File: config.mk
export PLATFORM = ihp-sg13g2
export DESIGN_NAME = hazard_controller
export DESIGN_NICKNAME = d
export VERILOG_FILES = /design/src/rtl/hazard_controller.sv
export SDC_FILE = /design/constraint.sdc
export NUM_CORES = 1
export LEC_CHECK = 0
export BUFFER_PORTS_ARGS = -buffer_cell sg13g2_buf_2
export CAP_MARGIN = 20
export CORE_MARGIN = 20
export CORE_UTILIZATION = 25
export CTS_CLUSTER_DIAMETER = 200
export DETAILED_ROUTE_END_ITERATION = 8
export GPL_ROUTABILITY_DRIVEN = 1
export SETUP_SLACK_MARGIN = 0.15
export SKIP_LAST_GASP = 1
export SLEW_MARGIN = 20
export SYNTH_ARGS = -nofsm -noshare
export SYNTH_HDL_FRONTEND = slang
export SYNTH_SLANG_ARGS = --single-unit
File: constraint.sdc
create_clock -name clk -period 1.65 [get_ports clk]
set_input_delay 0.165 -clock clk [delete_from_list [all_inputs] [get_ports clk]]
set_output_delay 0.165 -clock clk [all_outputs]
set_load 0.01 [all_outputs]
File: src/rtl/hazard_controller.sv
// Stall/flush sequencer for the 5-stage RV32I pipeline: load-use, taken-branch and
// multi-cycle data-memory hazards, plus a memory-timeout watchdog and perf counters.
module hazard_controller #(
    parameter int unsigned REG_ADDR_W  = 5,
    parameter int unsigned CNT_W       = 32,
    parameter int unsigned MEM_TIMEOUT = 16
) (
    input  logic                  clk,
    input  logic                  reset,
    input  logic                  id_valid,
    input  logic [REG_ADDR_W-1:0] id_rs1,
    input  logic [REG_ADDR_W-1:0] id_rs2,
    input  logic                  id_uses_rs2,
    input  logic [REG_ADDR_W-1:0] ex_rd,
    input  logic                  ex_mem_read,
    input  logic                  ex_branch_taken,
    input  logic                  mem_req,
    input  logic                  mem_ready,
    output logic                  pc_write,
    output logic                  if_id_write,
    output logic                  if_id_flush,
    output logic                  id_ex_write,
    output logic                  id_ex_flush,
    output logic                  ex_mem_write,
    output logic                  mem_wb_flush,
    output logic                  mem_err,
    output logic [1:0]            state,
    output logic [CNT_W-1:0]      stall_cycles,
    output logic [CNT_W-1:0]      flush_count
);

    localparam int unsigned           WAIT_W     = $clog2(MEM_TIMEOUT + 1);
    localparam logic [WAIT_W-1:0]     WAIT_LIMIT = WAIT_W'(MEM_TIMEOUT);

    typedef enum logic [1:0] {
        RUN      = 2'd0,
        MEM_WAIT = 2'd1,
        LU_STALL = 2'd2,
        HALT     = 2'd3
    } state_e;

    state_e            state_q, state_d;
    logic [WAIT_W-1:0] wait_q, wait_d;
    logic              mem_err_q, mem_err_d;
    logic [CNT_W-1:0]  stall_q, flush_q;
    logic              flush_evt, stall_evt;
    logic              mem_hazard, lu_hazard;

    assign mem_hazard = mem_req & ~mem_ready;
    assign lu_hazard  = id_valid & ex_mem_read & (ex_rd != '0) &
                        ((ex_rd == id_rs1) | (id_uses_rs2 & (ex_rd == id_rs2)));

    always_comb begin
        pc_write     = 1'b1;
        if_id_write  = 1'b1;
        if_id_flush  = 1'b0;
        id_ex_write  = 1'b1;
        id_ex_flush  = 1'b0;
        ex_mem_write = 1'b1;
        mem_wb_flush = 1'b0;
        state_d      = state_q;
        wait_d       = wait_q;
        mem_err_d    = mem_err_q;
        flush_evt    = 1'b0;
        // Outputs stay at their defaults for the whole reset cycle.
        if (!reset) begin
            case (state_q)
                RUN, LU_STALL: begin
                    if (mem_hazard) begin
                        pc_write     = 1'b0;
                        if_id_write  = 1'b0;
                        id_ex_write  = 1'b0;
                        ex_mem_write = 1'b0;
                        mem_wb_flush = 1'b1;
                        state_d      = MEM_WAIT;
                        wait_d       = WAIT_W'(1);
                    end else if (ex_branch_taken) begin
                        if_id_flush = 1'b1;
                        id_ex_flush = 1'b1;
                        flush_evt   = 1'b1;
                        state_d     = RUN;
                    end else if (lu_hazard && state_q == RUN) begin
                        pc_write    = 1'b0;
                        if_id_write = 1'b0;
                        id_ex_flush = 1'b1;
                        state_d     = LU_STALL;
                    end else begin
                        state_d = RUN;
                    end
                end
                MEM_WAIT: begin
                    if (!mem_ready) begin
                        pc_write     = 1'b0;
                        if_id_write  = 1'b0;
                        id_ex_write  = 1'b0;
                        ex_mem_write = 1'b0;
                        mem_wb_flush = 1'b1;
                        if (wait_q >= WAIT_LIMIT) begin
                            state_d   = HALT;
                            mem_err_d = 1'b1;
                        end else begin
                            wait_d = wait_q + WAIT_W'(1);
                        end
                    end else begin
                        state_d = RUN;
                        wait_d  = '0;
                        if (ex_branch_taken) begin
                            if_id_flush = 1'b1;
                            id_ex_flush = 1'b1;
                            flush_evt   = 1'b1;
                        end
                    end
                end
                default: begin
                    pc_write     = 1'b0;
                    if_id_write  = 1'b0;
                    id_ex_write  = 1'b0;
                    ex_mem_write = 1'b0;
                    id_ex_flush  = 1'b1;
                    mem_wb_flush = 1'b1;
                end
            endcase
        end
    end

    assign stall_evt = (state_q != HALT) && !pc_write;

    always_ff @(posedge clk) begin
        if (reset) begin
            state_q   <= RUN;
            wait_q    <= '0;
            mem_err_q <= 1'b0;
            stall_q   <= '0;
            flush_q   <= '0;
        end else begin
            state_q   <= state_d;
            wait_q    <= wait_d;
            mem_err_q <= mem_err_d;
            if (stall_evt && stall_q != '1) begin
                stall_q <= stall_q + CNT_W'(1);
            end
            if (flush_evt && flush_q != '1) begin
                flush_q <= flush_q + CNT_W'(1);
            end
        end
    end

    assign mem_err      = mem_err_q;
    assign state        = state_q;
    assign stall_cycles = stall_q;
    assign flush_count  = flush_q;

endmodule

==> flow_summary.json <==
{
  "synth_xor_area_share_pct": 7.37,
  "ys_seq_area_share_pct": 45.9,
  "worstSetupStartpointType": "flop",
  "synth.distinct_cells": 34,
  "synth_compound_area_share_pct": 5.59,
  "die-area_um2": 46400,
  "drc": 0,
  "grt_pass1_vias": 3766,
  "clk_latency_ps": 300,
  "slew_violations": 0,
  "rr_worst_depth": 8,
  "min_to": "mem_err$_SDFFE_PP0P_",
  "grt_use_total_pct": 4.78,
  "grt_use_metal2_pct": 11.7,
  "num-nets-final": 715,
  "hold_start": "mem_ready",
  "core_um2": 29700,
  "fmax_mhz": 694,
  "cts-buffers-inserted": 17,
  "dp_slack_ps": -12.5,
  "synthTopCellsByArea": "dfrbpq_1, nor2_1, xnor2_1, mux2_1, nand3_1",
  "row_count": 45,
  "cp-startpoint": "stall_cycles[4]$_SDFFE_PP0P_",
  "num_vias": 3644,
  "path_cells": "and4_2 -> nand3_1 -> nor4_1 -> buf_1 -> or4_1 -> buf_8 -> nor3_1 -> mux2_1",
  "r2r-end": "stall_cycles[6]$_SDFFE_PP0P_",
  "drv_fanout": 1,
  "antenna_found_initial": 0,
  "worst_slack_ps": 210,
  "grt_max_degree": 17,
  "yosysWarnings": 1,
  "leakage_uw": 1.27,
  "gr-usage-metal3_pct": 7.85,
  "boundaryPins": 97,
  "cp.arrival_ps": 1630,
  "dpl.cell_count": 665,
  "avgSynthCellArea_um2": 15.9,
  "synth_top_area_cell": "dfrbpq_1",
  "peakVddDrop_mv": 9.45,
  "grt_pass1_wl_mm": 24.9,
  "die_h_um": 215,
  "rsz0062_at_grt": "false",
  "synth_comb_area_leader": "simple AND/OR/NAND/NOR gates",
  "yosys.area_share.simple_pct": 30.8,
  "gp_congestion": 0.546,
  "hold_viol": 0,
  "postRouteAntennaNets": 0,
  "skew_ps": 13.0,
  "syn_inst": 484,
  "p_per_area_nw_per_um2": 460,
  "die_w_um": 215,
  "h-tree-depth": 4,
  "first_iter_violations": 155,
  "slew_headroom_pct": 89.6,
  "violations": "max-fanout violations",
  "worstPathRequired_ps": 1840,
  "clock-root-buffer": "buf_8",
  "dr.pass1.iters": 4,
  "path_class": "flop to flop",
  "hp-class": "input port to flop",
  "wl_metal3_mm": 7.18,
  "slowest_delay_ps": 230,
  "diodes": 0,
  "rr_startpoint": "stall_cycles[4]$_SDFFE_PP0P_",
  "routedWlPerCell_um": 23.0,
  "seq_area_um2": 3540,
  "wirelength_mm": 16.1,
  "nWellTaps": 0,
  "cts_sinks": 72,
  "via_per_inst": 5.22,
  "cts_tree": "built",
  "start_util_pct": 25.9,
  "clk_pin_slew_ps": 30,
  "wl_metal2_mm": 8.80,
  "critPathCaptureType": "flop",
  "holdPathStages": 4,
  "use_metal4_pct": 0,
  "tightestPinTransition_ps": 261,
  "num-fill-cells": 1969,
  "drive_above_1_share_pct": 21.5,
  "muxShareOfSynthArea_pct": 4.72,
  "fin_crit_ps": 1440,
  "port_buffers": 96,
  "yosys_register_bits": 72,
  "slowest_stage": "dfrbpq_1",
  "cts_buffer_depth": 2,
  "setup-violations-final": 0,
  "dr_wl_metal4_um": 105,
  "overflow": 0,
  "rrSetupSlack_ps": 210,
  "fin_cells": 698,
  "synth_top_area_share_pct": 45.9,
  "post-dp-hpwl_mm": 12.8,
  "min_period_over_period_pct": 87.3,
  "multi_input_area_um2": 3760,
  "hold-worst-slack_ps": 181,
  "syn_to_final_growth_pct": 31.3,
  "status": "finished with violations",
  "cp_max_fo": 8,
  "syn_area_um2": 7680,
  "gr-max-usage-layer": "Metal2",
  "cap_violations": 0
}
critical path: cells and delay by family, from the launching register on:
kind,cells,cell delay (ps)
muxes,1,130
and+or+nand+nor,5,740
buffers and inverters,2,220
DFF,1,230
synthesized netlist by cell type, drive strengths merged:
master / number
nor2: 75
dfrbpq: 72
nand3: 31
buf: 30
xnor2: 27
nor3: 26
inv: 25
nor2b: 25
mux2: 20
a21oi: 19
nand2: 16
nand4: 15
nor4: 13
o21ai: 13
and2: 12
and4: 12
xor2: 12
and3: 9
nand2b: 8
nand3b: 6
a221oi: 4
a22oi: 4
a21o: 3
or2: 3
or3: 2
or4: 1
tiehi: 1
kinds of logic (layout without fill, tap and decap cells):
| logic type | count (synthesis) | in the layout |
|---|---|---|
| AND/OR/NAND/NOR | 254 | 254 |
| flip-flops | 72 | 72 |
| buffers and inverters | 55 | 198 |
| other | 1 | 72 |
| AO/OA/AOI/OAI | 43 | 43 |
| XOR/XNOR | 39 | 39 |
| multiplexers | 20 | 20 |
layout by cell type (no fill, tap or decap), types with 4 or more instances in the layout:
cell      count
nand3b_1      6
dfrbpq_1     64
nor2b_1      25
o21ai_1      13
xor2_1       12
a22oi_1       4
nand4_1      15
buf_16       16
nor4_1       10
nor3_1       24
dfrbpq_2      8
and2_1       12
inv_1        33
and4_1        9
nand3_1      31
nand2_1      14
mux2_1       20
buf_1        37
xnor2_1      27
a221oi_1      4
and3_1        9
buf_2       105
nor2_1       73
a21oi_1      18
nand2b_1      7
tiehi        72
buf_8         4
power by group:
group | switching, uW | internal (uW)
combinational | 107 | 68.7
sequential | 5.15 | 2370
clock | 619 | 1460
area by class of cell:
type                            count  share of cell area [%]
Timing Repair Buffer              148                    13.2
Sequential cell                    72                    35.1
Tie cell                           72                    5.18
Clock inverter                      8                   0.432
Clock buffer                       17                    7.43
Inverter                           25                    1.35
Multi-Input combinational cell    356                    37.3
worst max-delay path by stage:
stage / end / slack, ps / cells past startpoint
after global placement: stall_cycles[8]$_SDFFE_PP0P_ / 20 / 8
after floorplan: stall_cycles[12]$_SDFFE_PP0P_ / 290 / 8
final: stall_cycles[6]$_SDFFE_PP0P_ / 210 / 8
after detailed placement: stall_cycles[8]$_SDFFE_PP0P_ / -10 / 8
after global routing: flush_count[12]$_SDFFE_PP0P_ / 110 / 8
after CTS: stall_cycles[6]$_SDFFE_PP0P_ / 160 / 7
layer usage:
| layer | vias to the layer above | part of all wire, % |
|---|---|---|
| Metal5 | - | 0 |
| Metal1 | 2063 | - |
| Metal3 | 25 | 45 |
| Metal4 | 0 | 0.65 |
| Metal2 | 1556 | 55 |
stage by stage:
stage          util (%)  instance area [um2]  total power [uW]  setup TNS, ps
3_5_place_dp       30.7                 9130              2570          -12.5
4_1_cts            33.4                 9930              4680              0
6_report           33.9                10100              4640              0
3_3_place_gp       30.7                 9130              2560              0
2_1_floorplan         -                 8200              2510              0
5_1_grt            33.9                10100              4790              0
sequential cells by signal, summed over array words and instances, names as in the netlist:
name,cells
state,2
flush_count,32
mem_err,1
wait_q,5
stall_cycles,32
what timing repair did:
| action | CTS | global route |
|---|---|---|
| resized for setup | 4 | 23 |
| setup buffers | 0 | 8 |
| endpoints found under the setup margin | 13 | 45 |
| hold buffers | 0 | 0 |
| pin swaps | 1 | 12 |
| gates cloned | 0 | 0 |
| endpoints found under the hold margin | 0 | 0 |
Note: power is estimated with default switching activity, not from simulation.
